**src/rtl/baud_tick_gen.sv**
```systemverilog
// Programmable UART baud tick generator: fractional sample-period divider with
// oversampling phase counter, derived bit/mid-bit ticks and boundary-safe reload.
module baud_tick_gen #(
    parameter int DIV_WIDTH    = 16,
    parameter int FRAC_WIDTH   = 4,
    parameter int OVERSAMPLE   = 16,
    parameter int DEFAULT_DIV  = 196,
    parameter int DEFAULT_FRAC = 0
) (
    input  logic                          clk,
    input  logic                          reset,
    input  logic                          enable,
    input  logic [DIV_WIDTH-1:0]          div_int,
    input  logic [FRAC_WIDTH-1:0]         div_frac,
    input  logic                          div_load,
    input  logic                          restart,
    output logic                          div_pending,
    output logic                          sample_tick,
    output logic                          bit_tick,
    output logic                          mid_tick,
    output logic [$clog2(OVERSAMPLE)-1:0] phase
);
    localparam int PW = $clog2(OVERSAMPLE);
    localparam logic [PW-1:0] PHASE_LAST    = PW'(OVERSAMPLE - 1);
    localparam logic [PW-1:0] PHASE_PRE_MID = PW'(OVERSAMPLE / 2 - 1);

    logic [DIV_WIDTH-1:0]  act_int_reg, shd_int_reg, cnt_reg;
    logic [FRAC_WIDTH-1:0] act_frac_reg, shd_frac_reg, frac_acc_reg;
    logic                  pending_reg, long_reg;
    logic [PW-1:0]         phase_reg;
    logic                  sample_tick_reg, bit_tick_reg, mid_tick_reg;

    logic [DIV_WIDTH-1:0]  eff_int;
    logic [DIV_WIDTH:0]    last_cnt;
    logic [FRAC_WIDTH:0]   frac_sum;
    logic                  terminal;
    logic                  apply;

    // Divisors below 2 would leave the tick permanently high, so clamp them.
    assign eff_int  = (act_int_reg < DIV_WIDTH'(2)) ? DIV_WIDTH'(2) : act_int_reg;
    assign last_cnt = {1'b0, eff_int} - (DIV_WIDTH + 1)'(1) + {{DIV_WIDTH{1'b0}}, long_reg};
    assign frac_sum = {1'b0, frac_acc_reg} + {1'b0, act_frac_reg};
    // >= rather than == so a divisor that shrinks while frozen cannot strand cnt past the end.
    assign terminal = enable && ({1'b0, cnt_reg} >= last_cnt);
    assign apply    = pending_reg && (terminal || !enable || restart);

    always_ff @(posedge clk or posedge reset) begin
        if (reset) begin
            act_int_reg     <= DIV_WIDTH'(DEFAULT_DIV);
            act_frac_reg    <= FRAC_WIDTH'(DEFAULT_FRAC);
            shd_int_reg     <= DIV_WIDTH'(DEFAULT_DIV);
            shd_frac_reg    <= FRAC_WIDTH'(DEFAULT_FRAC);
            pending_reg     <= 1'b0;
            cnt_reg         <= '0;
            frac_acc_reg    <= '0;
            long_reg        <= 1'b0;
            phase_reg       <= '0;
            sample_tick_reg <= 1'b0;
            bit_tick_reg    <= 1'b0;
            mid_tick_reg    <= 1'b0;
        end else begin
            if (div_load) begin
                shd_int_reg  <= div_int;
                shd_frac_reg <= div_frac;
            end
            // A load coinciding with an apply wins: it is queued for the next boundary.
            if (div_load)
                pending_reg <= 1'b1;
            else if (apply)
                pending_reg <= 1'b0;
            if (apply) begin
                act_int_reg  <= shd_int_reg;
                act_frac_reg <= shd_frac_reg;
            end

            if (restart) begin
                cnt_reg         <= '0;
                frac_acc_reg    <= '0;
                long_reg        <= 1'b0;
                phase_reg       <= '0;
                sample_tick_reg <= 1'b0;
                bit_tick_reg    <= 1'b0;
                mid_tick_reg    <= 1'b0;
            end else if (terminal) begin
                cnt_reg         <= '0;
                frac_acc_reg    <= apply ? '0 : frac_sum[FRAC_WIDTH-1:0];
                long_reg        <= apply ? 1'b0 : frac_sum[FRAC_WIDTH];
                phase_reg       <= phase_reg + PW'(1);
                sample_tick_reg <= 1'b1;
                bit_tick_reg    <= (phase_reg == PHASE_LAST);
                mid_tick_reg    <= (phase_reg == PHASE_PRE_MID);
            end else begin
                if (enable)
                    cnt_reg <= cnt_reg + DIV_WIDTH'(1);
                if (apply) begin
                    frac_acc_reg <= '0;
                    long_reg     <= 1'b0;
                end
                sample_tick_reg <= 1'b0;
                bit_tick_reg    <= 1'b0;
                mid_tick_reg    <= 1'b0;
            end
        end
    end

    assign div_pending = pending_reg;
    assign sample_tick = sample_tick_reg;
    assign bit_tick    = bit_tick_reg;
    assign mid_tick    = mid_tick_reg;
    assign phase       = phase_reg;

endmodule

```
**config.mk**
```make
export PLATFORM = asap7
export DESIGN_NAME = baud_tick_gen
export DESIGN_NICKNAME = d
export VERILOG_FILES = /design/src/rtl/baud_tick_gen.sv
export SDC_FILE = /design/constraint.sdc
export NUM_CORES = 1
export LEC_CHECK = 0
export BUFFER_PORTS_ARGS = -buffer_cell BUFx2_ASAP7_75t_R
export CORE_UTILIZATION = 40
export CORNER = TC
export DETAILED_ROUTE_END_ITERATION = 10
export GPL_TIMING_DRIVEN = 1
export PLACE_DENSITY = 0.67
export RECOVER_POWER = 50
export SLEW_MARGIN = 20
export SYNTH_ARGS = -nofsm -noshare
export SYNTH_HDL_FRONTEND = slang
export SYNTH_SLANG_ARGS = --single-unit
```
**constraint.sdc**
```tcl
# times in ps, capacitances in fF
create_clock -name clk -period 1220 [get_ports clk]
set_input_delay 244 -clock clk [delete_from_list [all_inputs] [get_ports clk]]
set_output_delay 244 -clock clk [all_outputs]
set_load 2 [all_outputs]
```
==> results of run 1 <==
==> cell families after synthesis <==
| group | synth area share, % |
|---|---|
| AO/OA/AOI/OAI | 18.6 |
| buffers and inverters | 6.94 |
| flip-flops | 41.2 |
| adder cells (fa/ha/maj) | 1.59 |
| XOR/XNOR | 7.40 |
| AND/OR/NAND/NOR | 24.1 |
| other | 0.0689 |
==> power groups by stage <==
stage                clock, W  sequential, W  combinational, W
floorplan                   0      0.0000617         0.0000284
global placement            0      0.0000643         0.0000278
detailed placement          0      0.0000646         0.0000282
CTS                 0.0000455      0.0000631         0.0000282
global route        0.0000478      0.0000636         0.0000298
finish              0.0000447      0.0000630         0.0000282
==> final cells by class <==
type	count	share of cell area [%]
clock inverter	3	0.330
tie	69	4.27
clock buffer	13	2.00
sequential	69	37.0
timing repair buffer	34	3.51
multi-input combinational	294	46.5
tap	92	3.80
inverter	42	2.62
==> path summary, 6_finish.rpt <==
path | startpoint | endpoint | slack, ps | depth (start not counted)
worst max-delay path | act_int_reg[10] | act_int_reg[14] | 647 | 10
min in group asynchronous | reset | shd_frac_reg[3] | 267 | 3
max in group asynchronous | reset | act_int_reg[6] | 831 | 3
worst min-delay path | act_frac_reg[2] | act_frac_reg[2] | 57 | 1
worst min register to register | act_frac_reg[2] | act_frac_reg[2] | 57 | 1
worst max register to register | act_int_reg[10] | act_int_reg[14] | 647 | 10
==> stage by stage <==
step / setup slack, ps / total power, W / utilization, % / std cells / hold slack [ps]
final: 647 / 0.000136 / 45.4 / 616 / 56.8
after detailed placement: 652 / 0.0000927 / 44.4 / 600 / 57.9
after global routing: 627 / 0.000141 / 45.4 / 616 / 58.6
after floorplan: 694 / 0.0000900 / - / 503 / 55.2
after global placement: 661 / 0.0000922 / 44.4 / 600 / 57.6
after CTS: 650 / 0.000137 / 45.4 / 616 / 57.4
==> cells in the final DEF (no fill, tap or decap), types with 4 or more instances in the layout <==
cell type     n
NOR2x1       19
OA21x2       27
AND2x2       29
NAND3x1       4
OR3x1        12
AND3x1       20
OR4x1        15
NAND2x1      31
AO221x1       8
AND4x1       12
TIEHIx1      69
OR2x2         6
OAI21x1       6
AO32x1        4
AO21x1       15
BUFx2        36
AND5x1        5
OR5x1         5
XNOR2x2      16
XOR2x2       10
BUFx4         9
INVx1        41
DFFASRHQNx1  69
AOI22x1      20
==> layer usage <==
layer / vias to the layer above / global-route usage (%) / wire length [um]
M1: 1609 / - / -
M2: 2373 / 15.2 / 456
M3: 187 / 13.1 / 552
M4: 23 / 2.00 / 77
M5: 0 / 2.24 / 26
M6: 0 / 0 / 0
M7: - / 0 / 0
==> results.sh, run 1 <==
export IMPL_crit_family="simple AND/OR/NAND/NOR gates"
export IMPL_critPathCaptureType="flop"
export IMPL_cp_cell_sequence="AND4x1, AND4x1, OR2x2, XNOR2x2, OR3x1, AO32x1, AO21x1, AOI211x1, OR4x1, AOI22x1"
export IMPL_ant_nets=0
export IMPL_via_count=4192
export IMPL_cts_inserted_buffers=9
export IMPL_cts_hold_buf=0
export IMPL_clock_path_buffers=2
export IMPL_vias_per_cell=6.81
export IMPL_fill_cells=807
export IMPL_cts_setup_buffers=0
export IMPL_hold_viol_final=0
export IMPL_p_int_w=0.0000899
export IMPL_worstPathMaxFanout=20
export IMPL_grt_usage_pct=6.64
export IMPL_leakagePower_nw=47.7
export IMPL_clock_latency_ps=63
export IMPL_design_area_um2=70.7
export IMPL_status="complete, no violations"
export IMPL_multiInputGateArea_um2=32.8
export IMPL_synthDistinctLibCells=42
export IMPL_die_area_um2=213
export IMPL_row_count=46
export IMPL_grt_overflow=0
export IMPL_hold_path_class="flop to flop"
export IMPL_dr_pass1_iters=4
export IMPL_worstMarginPinSlew_ps=314
export IMPL_cts_tree="done"
export IMPL_synth_top_cell_area_share_pct=41.2
export IMPL_synth_async_reset_ratio_pct=100
export IMPL_cp_buffers_inverters=0
export IMPL_synth_flop_cell="DFFASRHQNx1"
export IMPL_combPwrFrac_pct=20.8
export IMPL_synth_common_cells="69 x DFFASRHQNx1, 42 x INVx1, 31 x NAND2x1"
export IMPL_dieHeight_um=14.6
export IMPL_fp_coreArea_um2=156
export IMPL_syn_to_final_growth_pct=11.4
export IMPL_min_period_over_period_pct=47.0
export IMPL_crit_required_ps=1272
export IMPL_diodes=0
export IMPL_cpMostUsedCell="AND4x1"
export IMPL_yosysTopAreaCell="DFFASRHQNx1"
export IMPL_fin_crit_ps=573
export IMPL_timing_slew_headroom_pct=1.80
export IMPL_final_max_slew_viol_count=0
export IMPL_yosysMostFrequentCell="DFFASRHQNx1"
export IMPL_grt_max_degree=70
export IMPL_cp_slowest_cell="OR4x1"
export IMPL_p_sw_w=0.0000460
export IMPL_crit_arrival_ps=625
export IMPL_dpl_cell_area_um2=69.1
export IMPL_port_buffers=32
export IMPL_netlist_area_um2=63.4
export IMPL_syn_avg_cell_area_um2=0.146
export IMPL_clkSlewWorstSetupHoldPaths_ps=22
export IMPL_drc=0
export IMPL_ys_ff_latch=69
export IMPL_peakVddDrop_mv=0.540
export IMPL_layout_drive_gt1_share_pct=29.4
export IMPL_setup_viol_count_final=0
export IMPL_drtIter0Drc=99
export IMPL_fin_tns_setup_ps=0
export IMPL_synth_area_top_cells="DFFASRHQNx1 41%, AOI22x1 4.6%, OA21x2 4.3%"
export IMPL_cap_violations=0
export IMPL_io_pins=33
export IMPL_fin_nets=547
export IMPL_crit_path_max_incr_delay_ps=116
export IMPL_switching_share_pct=33.8
export IMPL_routabilityCongestion=0.566
export IMPL_totalWireLength_um=1110
export IMPL_fp_dieW_um=14.6
export IMPL_rsz0062_at_grt="false"
export IMPL_powerDensity_nw_per_um2=1920
export IMPL_synth_seq_area_share_pct=41.2
export IMPL_cts_htree_levels=3
export IMPL_post_drt_wl_per_cell_um=1.81
export IMPL_max_clock_freq_mhz=1740
export IMPL_clock_sinks=69
export IMPL_dp_hpwl_um=830
export IMPL_p_clk_share_pct=32.9
export IMPL_yosys_warnings=1
export IMPL_worst_setup_path_start_kind="flop"
export IMPL_start_util_pct=40.8
export IMPL_power_frac_seq_pct=46.3
export IMPL_cts_root_buf="BUFx4"
export IMPL_grt_pass1_wl_um=1830
export IMPL_grt_pass1_vias=3920
export IMPL_crit_type="flop to flop"
export IMPL_register_area_um2=26.2
export IMPL_synthCells=435
export IMPL_fin_skew_ps=4.03
export IMPL_cts_resized=0
Power figures use the tool's default switching activity.
==> run 2: changes to the inputs <==
--- a/config.mk
+++ b/config.mk
@@ -5,12 +5,13 @@
 export SDC_FILE = /design/constraint.sdc
 export NUM_CORES = 1
 export LEC_CHECK = 0
+export ABC_AREA = 1
 export BUFFER_PORTS_ARGS = -buffer_cell BUFx2_ASAP7_75t_R
 export CORE_UTILIZATION = 40
 export CORNER = TC
 export DETAILED_ROUTE_END_ITERATION = 10
 export GPL_TIMING_DRIVEN = 1
-export PLACE_DENSITY = 0.67
+export PLACE_DENSITY = 0.66
 export RECOVER_POWER = 50
 export SLEW_MARGIN = 20
 export SYNTH_ARGS = -nofsm -noshare
==> constraint.sdc (replaced) <==
# times in ps, capacitances in fF
create_clock -name clk -period 530 [get_ports clk]
set_input_delay 106 -clock clk [delete_from_list [all_inputs] [get_ports clk]]
set_output_delay 106 -clock clk [all_outputs]
set_load 2 [all_outputs]
==> run 2 against run 1 <==
The flow now finishes with violations (slew limit). Total power rose to 3.2 times the previous value. Wire length up 15%. First-iteration DRC count down 46%. Sequential power up 110%. Clock power up 120%. Cell count up 29%. Combinational power rose to 7.2 times the previous value.
==> results.sh, run 2 <==
export IMPL_hold_depth=1
export IMPL_final_cells=794
export IMPL_violations="slew limit"
export IMPL_hold_path_class="flop to flop"
export IMPL_hp_start="shd_int_reg[14]"
export IMPL_peakVddDrop_mv=1.35
export IMPL_fin_nets=720
export IMPL_drc=0
export IMPL_synthDistinctLibCells=34
export IMPL_netlist_area_um2=71.8
export IMPL_crit_required_ps=576
export IMPL_via_count=4723
export IMPL_fin_crit_ps=520
export IMPL_timing_slew_headroom_pct=-15.4
export IMPL_clock_sinks=69
export IMPL_r2r_start="act_int_reg[9]"
export IMPL_cpMostUsedCell="NAND2x1"
export IMPL_cts_htree_levels=3
export IMPL_dp_cells=758
export IMPL_grt_pass1_vias=4484
export IMPL_worst_setup_path_start_kind="flop"
export IMPL_synth_async_reset_ratio_pct=100
export IMPL_row_count=49
export IMPL_finish_utilization_pct=49.9
export IMPL_grt_max_degree=43
export IMPL_fill_cells=909
export IMPL_hold_path_end="act_int_reg[14]"
export IMPL_cts_inserted_buffers=9
export IMPL_syn_avg_cell_area_um2=0.137
export IMPL_dr_pass1_iters=4
export IMPL_worstPathMaxFanout=7
export IMPL_setup_viol_count_final=0
export IMPL_yosys_warnings=1
export IMPL_vias_per_cell=5.95
export IMPL_crit_arrival_ps=566
export IMPL_worstMarginPinSlew_ps=369
export IMPL_start_util_pct=40.7
export IMPL_use_m4_pct=1.39
export IMPL_grt_pass1_wl_um=2090
export IMPL_mostFrequentLayoutCells="69 x DFFASRHQNx1, 69 x TIEHIx1, 68 x INVx1"
export IMPL_r2r_end="act_int_reg[2]"
export IMPL_synth_top_cell_area_share_pct=36.4
export IMPL_fp_coreArea_um2=176
export IMPL_m3_usage_pct=13.5
export IMPL_final_max_slew_viol_count=43
export IMPL_fin_tns_setup_ps=0
export IMPL_cts_root_buf="BUFx4"
export IMPL_synth_common_cells="69 x DFFASRHQNx1, 69 x INVx1, 66 x NAND2x1, 66 x NOR2x1, 57 x OAI21x1"
export IMPL_cts_hold_buf=0
export IMPL_cap_violations=0
export IMPL_leakagePower_nw=63.1
export IMPL_dpl_cell_area_um2=83.5
export IMPL_clock_path_buffers=2
export IMPL_min_period_over_period_pct=98.1
export IMPL_use_m2_pct=15.4
export IMPL_rsz0062_at_grt="true"
export IMPL_cp_slowest_cell="DFFASRHQNx1"
export IMPL_die_area_um2=237
export IMPL_totalWireLength_um=1280
export IMPL_design_area_um2=88.0
export IMPL_synth_seq_area_share_pct=36.4
export IMPL_ys_ff_latch=69
export IMPL_drtIter0Drc=53
export IMPL_clock_latency_ps=64
export IMPL_synth_flop_cell="DFFASRHQNx1"
export IMPL_r2r_slack_ps=10
export IMPL_ant_nets=0
export IMPL_routabilityCongestion=0.537
export IMPL_ff2ff_path_depth=22
export IMPL_post_drt_wl_per_cell_um=1.61
export IMPL_critPathCaptureType="flop"
export IMPL_hold_viol_final=0
export IMPL_busiest_layer="M2"
export IMPL_status="finished with violations"
export IMPL_fin_skew_ps=4.80
export IMPL_dieHeight_um=15.4
export IMPL_finalPower_w=0.000438
export IMPL_syn_to_final_growth_pct=22.5
export IMPL_diodes=0
export IMPL_crit_type="flop to flop"
export IMPL_clkSlewWorstSetupHoldPaths_ps=24
export IMPL_synthCells=523
export IMPL_powerDensity_nw_per_um2=4970
export IMPL_max_clock_freq_mhz=1920
export IMPL_cts_tree="done"
export IMPL_yosysTopAreaCell="DFFASRHQNx1"
export IMPL_grt_usage_pct=6.71
export IMPL_dp_hpwl_um=1040
export IMPL_cp_cell_sequence="NAND2x2, NOR2x2, NAND2x2, BUFx3, OAI21x1, BUFx6f, NOR3x2, BUFx6f, NAND2x1, NAND2x1, AOI21x1, NOR2x1, NOR2x1, NAND3x1, NOR2x1, NAND2x1, NAND2x2, OAI21x1, BUFx6f, BUFx12, NAND2x1, OAI21x1"
export IMPL_port_buffers=32
export IMPL_io_pins=33
export IMPL_synth_area_top_cells="DFFASRHQNx1 36%, OAI21x1 9.3%, NAND2x1 8.0%"
export IMPL_fp_dieW_um=15.4
export IMPL_crit_path_max_incr_delay_ps=71
export IMPL_layout_drive_gt1_share_pct=28.6
export IMPL_grt_overflow=0
[run 2: cell count changes in the layout (fill, tap and decap cells not counted), sizes merged, moves of 15 or more]
cell   previous run  this run
NOR2             19        71
OR4              15         0
INV              45        79
OA21             27         1
AOI22            20         1
NAND2            31        89
XNOR2            17         1
AOI21             2        30
BUF              47       112
OAI21             6        57
[run 2: logic make-up after synthesis]
logic type / count (synthesis) / share of synthesized area, %
other: 1 / 0.0609
AOI/OAI and AO/OA: 126 / 19.5
xor gates and xnor gates: 20 / 4.49
buffers and inverters: 86 / 6.64
DFF: 69 / 36.4
adders and majority gates: 7 / 1.58
and+or+nand+nor: 214 / 31.3
[run 2: worst max-delay path, delay by kind of cell, from the launching register on]
kind / cells / cell delay (ps)
DFF: 1 / 71
buffers and inverters: 5 / 125
AOI/OAI and AO/OA: 4 / 59
and+or+nand+nor: 13 / 237
[run 2: routing by layer]
metal  up-vias  wire length, um
M2        2651              521
M7           -                0
M4          29               57
M1        1927                -
M5           0               37
M6           0                0
M3         116              664
[run 2: cell type report]
type | instances | area, um^2 | share of cell area (%)
multi-input cells | 367 | 41.2 | 46.8
clock buffers | 10 | 1.09 | 1.24
flip-flops and latches | 69 | 26.2 | 29.7
inverters | 74 | 3.40 | 3.86
well taps | 98 | 2.86 | 3.25
clock inverters | 5 | 0.437 | 0.497
repair buffers | 102 | 9.81 | 11.2
tie cells | 69 | 3.02 | 3.43
[run 2: where the power goes]
group          leakage [nW]  switching (W)  total [W]  internal [W]
combinational          50.3       0.000117   0.000203     0.0000855
sequential             11.0      0.0000121   0.000135      0.000123
clock                  1.82      0.0000585  0.0000999     0.0000414
[run 2: through the flow]
step	worst slack, ps	hold WS (ps)
final	9.92	51.9
after global routing	-8.18	52.4
after CTS	1.01	52.7
after detailed placement	-13.7	57.0
after global placement	-10.4	56.8
after floorplan	-54.5	54.8
[run 2: worst max path at each step]
stage	startpoint	endpoint	slack, ps	cells after the start
floorplan	act_int_reg[10]	act_int_reg[2]	-54	18
global placement	act_int_reg[6]	act_int_reg[5]	-10	20
detailed placement	act_int_reg[6]	act_int_reg[5]	-14	21
CTS	act_int_reg[10]	act_int_reg[9]	1	21
global route	act_int_reg[9]	act_int_reg[10]	-8	22
finish	act_int_reg[9]	act_int_reg[2]	10	22
[run 2: timing repair]
| action | 4_1_cts | 5_1_grt |
|---|---|---|
| setup buffers | 1 | 19 |
| pin swaps | 0 | 12 |
| gates resized for setup | 0 | 25 |
| setup endpoints to repair | 13 | 25 |
| cloned | 0 | 2 |
==> run 3: changes to the inputs <==
--- a/config.mk
+++ b/config.mk
@@ -7,11 +7,11 @@
 export LEC_CHECK = 0
 export ABC_AREA = 1
 export BUFFER_PORTS_ARGS = -buffer_cell BUFx2_ASAP7_75t_R
-export CORE_UTILIZATION = 40
+export CORE_UTILIZATION = 55
 export CORNER = TC
 export DETAILED_ROUTE_END_ITERATION = 10
 export GPL_TIMING_DRIVEN = 1
-export PLACE_DENSITY = 0.66
+export PLACE_DENSITY = 0.83
 export RECOVER_POWER = 50
 export SLEW_MARGIN = 20
 export SYNTH_ARGS = -nofsm -noshare
==> run 3 against run 2 <==
The flow still finishes with violations (slew limit). Largest power group unchanged. Utilization grew 19 points. Largest cell class unchanged. Cell count fell by 0.88%. Final area is 1.1% higher. Clock-buffer cell count up 1. Sequential power about the same. Critical path type unchanged. Wire length is 11% higher. Register-to-register slack worse by 8 ps.
==> results.sh, run 3 (synthesis gave the netlist of run 2 again) <==
export IMPL_crit_required_ps=576
export IMPL_worst_setup_path_start_kind="flop"
export IMPL_grt_pass1_wl_um=2130
export IMPL_grt_usage_pct=9.19
export IMPL_r2r_slack_ps=2
export IMPL_worstMarginPinSlew_ps=324
export IMPL_wl_m4_um=99
export IMPL_cts_tree="done"
export IMPL_port_buffers=32
export IMPL_ff2ff_path_depth=22
export IMPL_combPwrFrac_pct=46.4
export IMPL_cts_root_buf="BUFx4"
export IMPL_cap_violations=0
export IMPL_routabilityCongestion=0.602
export IMPL_die_area_um2=180
export IMPL_clock_latency_ps=65
export IMPL_drtIter0Drc=68
export IMPL_final_max_slew_viol_count=37
export IMPL_cp_cell_sequence="NAND2x2, NOR2x2, NAND2x2, BUFx6f, OAI21x1, BUFx6f, NOR2x2, NAND2x2, BUFx6f, OAI21x1, AOI21x1, NOR2x1, NOR2x1, NAND3x1, NOR2x1, NAND2x1, NAND2x2, OAI21x1, BUFx6f, BUFx6f, NAND2x2, OAI21x1"
export IMPL_cp_buffers_inverters=5
export IMPL_dr_pass1_iters=4
export IMPL_switching_share_pct=43.7
export IMPL_worstPathMaxFanout=6
export IMPL_grt_overflow=0
export IMPL_drc=0
export IMPL_post_drt_wl_per_cell_um=1.80
export IMPL_leakagePower_nw=64.8
export IMPL_hold_path_class="flop to flop"
export IMPL_fin_nets=726
export IMPL_clock_path_buffers=2
export IMPL_hp_start="shd_int_reg[5]"
export IMPL_r2r_start="act_int_reg[7]"
export IMPL_timing_slew_headroom_pct=-1.30
export IMPL_dp_hpwl_um=1010
export IMPL_grt_pass1_vias=4595
export IMPL_final_cells=787
export IMPL_power_frac_seq_pct=29.7
export IMPL_fp_coreArea_um2=129
export IMPL_dp_cells=737
export IMPL_layout_drive_gt1_share_pct=29.9
export IMPL_status="finished with violations"
export IMPL_via_count=5015
export IMPL_powerDensity_nw_per_um2=5120
export IMPL_cts_htree_levels=3
export IMPL_violations="slew limit"
export IMPL_dieHeight_um=13.4
export IMPL_syn_to_final_growth_pct=23.8
export IMPL_crit_type="flop to flop"
export IMPL_rsz0062_at_grt="true"
export IMPL_finalPower_w=0.000455
export IMPL_clkSlewWorstSetupHoldPaths_ps=26
export IMPL_p_sw_w=0.000199
export IMPL_peakVddDrop_mv=2.00
export IMPL_max_clock_freq_mhz=1900
export IMPL_wl_m3_um=797
export IMPL_r2r_end="act_int_reg[9]"
export IMPL_ant_nets=0
export IMPL_vias_per_cell=6.37
export IMPL_p_int_w=0.000256
export IMPL_hold_depth=1
export IMPL_crit_family="simple AND/OR/NAND/NOR gates"
export IMPL_top_layer="M5"
export IMPL_hold_path_end="act_int_reg[5]"
export IMPL_grt_max_degree=42
export IMPL_io_pins=33
export IMPL_start_util_pct=55.6
export IMPL_cts_inserted_buffers=9
export IMPL_diodes=0
export IMPL_totalWireLength_um=1420
export IMPL_row_count=42
export IMPL_hold_viol_final=0
export IMPL_critPathCaptureType="flop"
export IMPL_m2_length_um=472
export IMPL_crit_arrival_ps=573
export IMPL_fin_crit_ps=528
export IMPL_p_clk_share_pct=23.9
export IMPL_cp_slowest_cell="DFFASRHQNx1"
export IMPL_clock_sinks=69
export IMPL_min_period_over_period_pct=99.5
export IMPL_mostFrequentLayoutCells="69 x DFFASRHQNx1, 69 x TIEHIx1, 67 x INVx1"
export IMPL_setup_viol_count_final=0
export IMPL_crit_path_max_incr_delay_ps=72
export IMPL_fp_dieW_um=13.4
export IMPL_fin_skew_ps=5.04
==> run 3: changes by cell type in the layout (fill, tap and decap cells not counted), sizes merged <==
| cell | previous run | this run |
|---|---|---|
| CKINVDC | 0 | 1 |
| NOR3 | 6 | 7 |
| BUF | 112 | 117 |
==> run 3: layer usage <==
| metal | global-route usage, % | up-vias |
|---|---|---|
| M1 | - | 1942 |
| M2 | 19.8 | 2800 |
| M3 | 20.4 | 239 |
| M4 | 2.13 | 34 |
| M5 | 2.20 | 0 |
| M6 | 0 | 0 |
| M7 | 0 | - |
==> run 3: metrics by stage <==
stage / instance area (um^2) / hold WS (ps) / utilization [%] / setup TNS (ps) / setup slack, ps
finish: 88.9 / 52.4 / 68.8 / 0 / 2.41
global route: 88.9 / 53.2 / 68.8 / -472 / -18.6
CTS: 84.8 / 53.2 / 65.6 / 0 / 0.475
detailed placement: 82.3 / 56.8 / 63.7 / -26.2 / -4.57
global placement: 82.3 / 55.9 / 63.7 / 0 / 4.10
floorplan: 74.9 / 54.8 / - / -1406 / -54.5
==> run 3: repair_timing <==
action,CTS,global route
setup buffers,3,27
gates resized for setup,1,31
cloned,1,3
pin swaps,1,39
hold buffers,0,0
endpoints found under the setup margin,3,28
==> run 3: power groups by stage <==
stage               Sequential (W)  Combinational (W)  Clock, W
floorplan                 0.000142           0.000144         0
global placement          0.000138           0.000178         0
detailed placement        0.000139           0.000181         0
CTS                       0.000135           0.000185  0.000110
global route              0.000136           0.000219  0.000115
finish                    0.000135           0.000211  0.000109
==> run 3: layout make-up <==
type,instances,area (um^2)
multi-input cells,368,41.6
fillers,583,40.3
flip-flops and latches,69,26.2
repair buffers,106,10.3
inverters,74,3.40
tie cells,69,3.02
well taps,84,2.45
clock buffers,11,1.20
clock inverters,5,0.729
repair inverters,1,0.0583
==> run 3: worst max path at each step <==
stage,to,startpoint,slack (ps),depth (start not counted)
after CTS,act_int_reg[12],act_int_reg[8],0.5,22
after global routing,act_int_reg[12],act_int_reg[3],-19,23
after global placement,act_frac_reg[1],act_int_reg[8],4,21
after detailed placement,act_frac_reg[2],act_int_reg[8],-5,21
after floorplan,act_int_reg[2],act_int_reg[10],-54,18
final,act_int_reg[9],act_int_reg[7],2,22
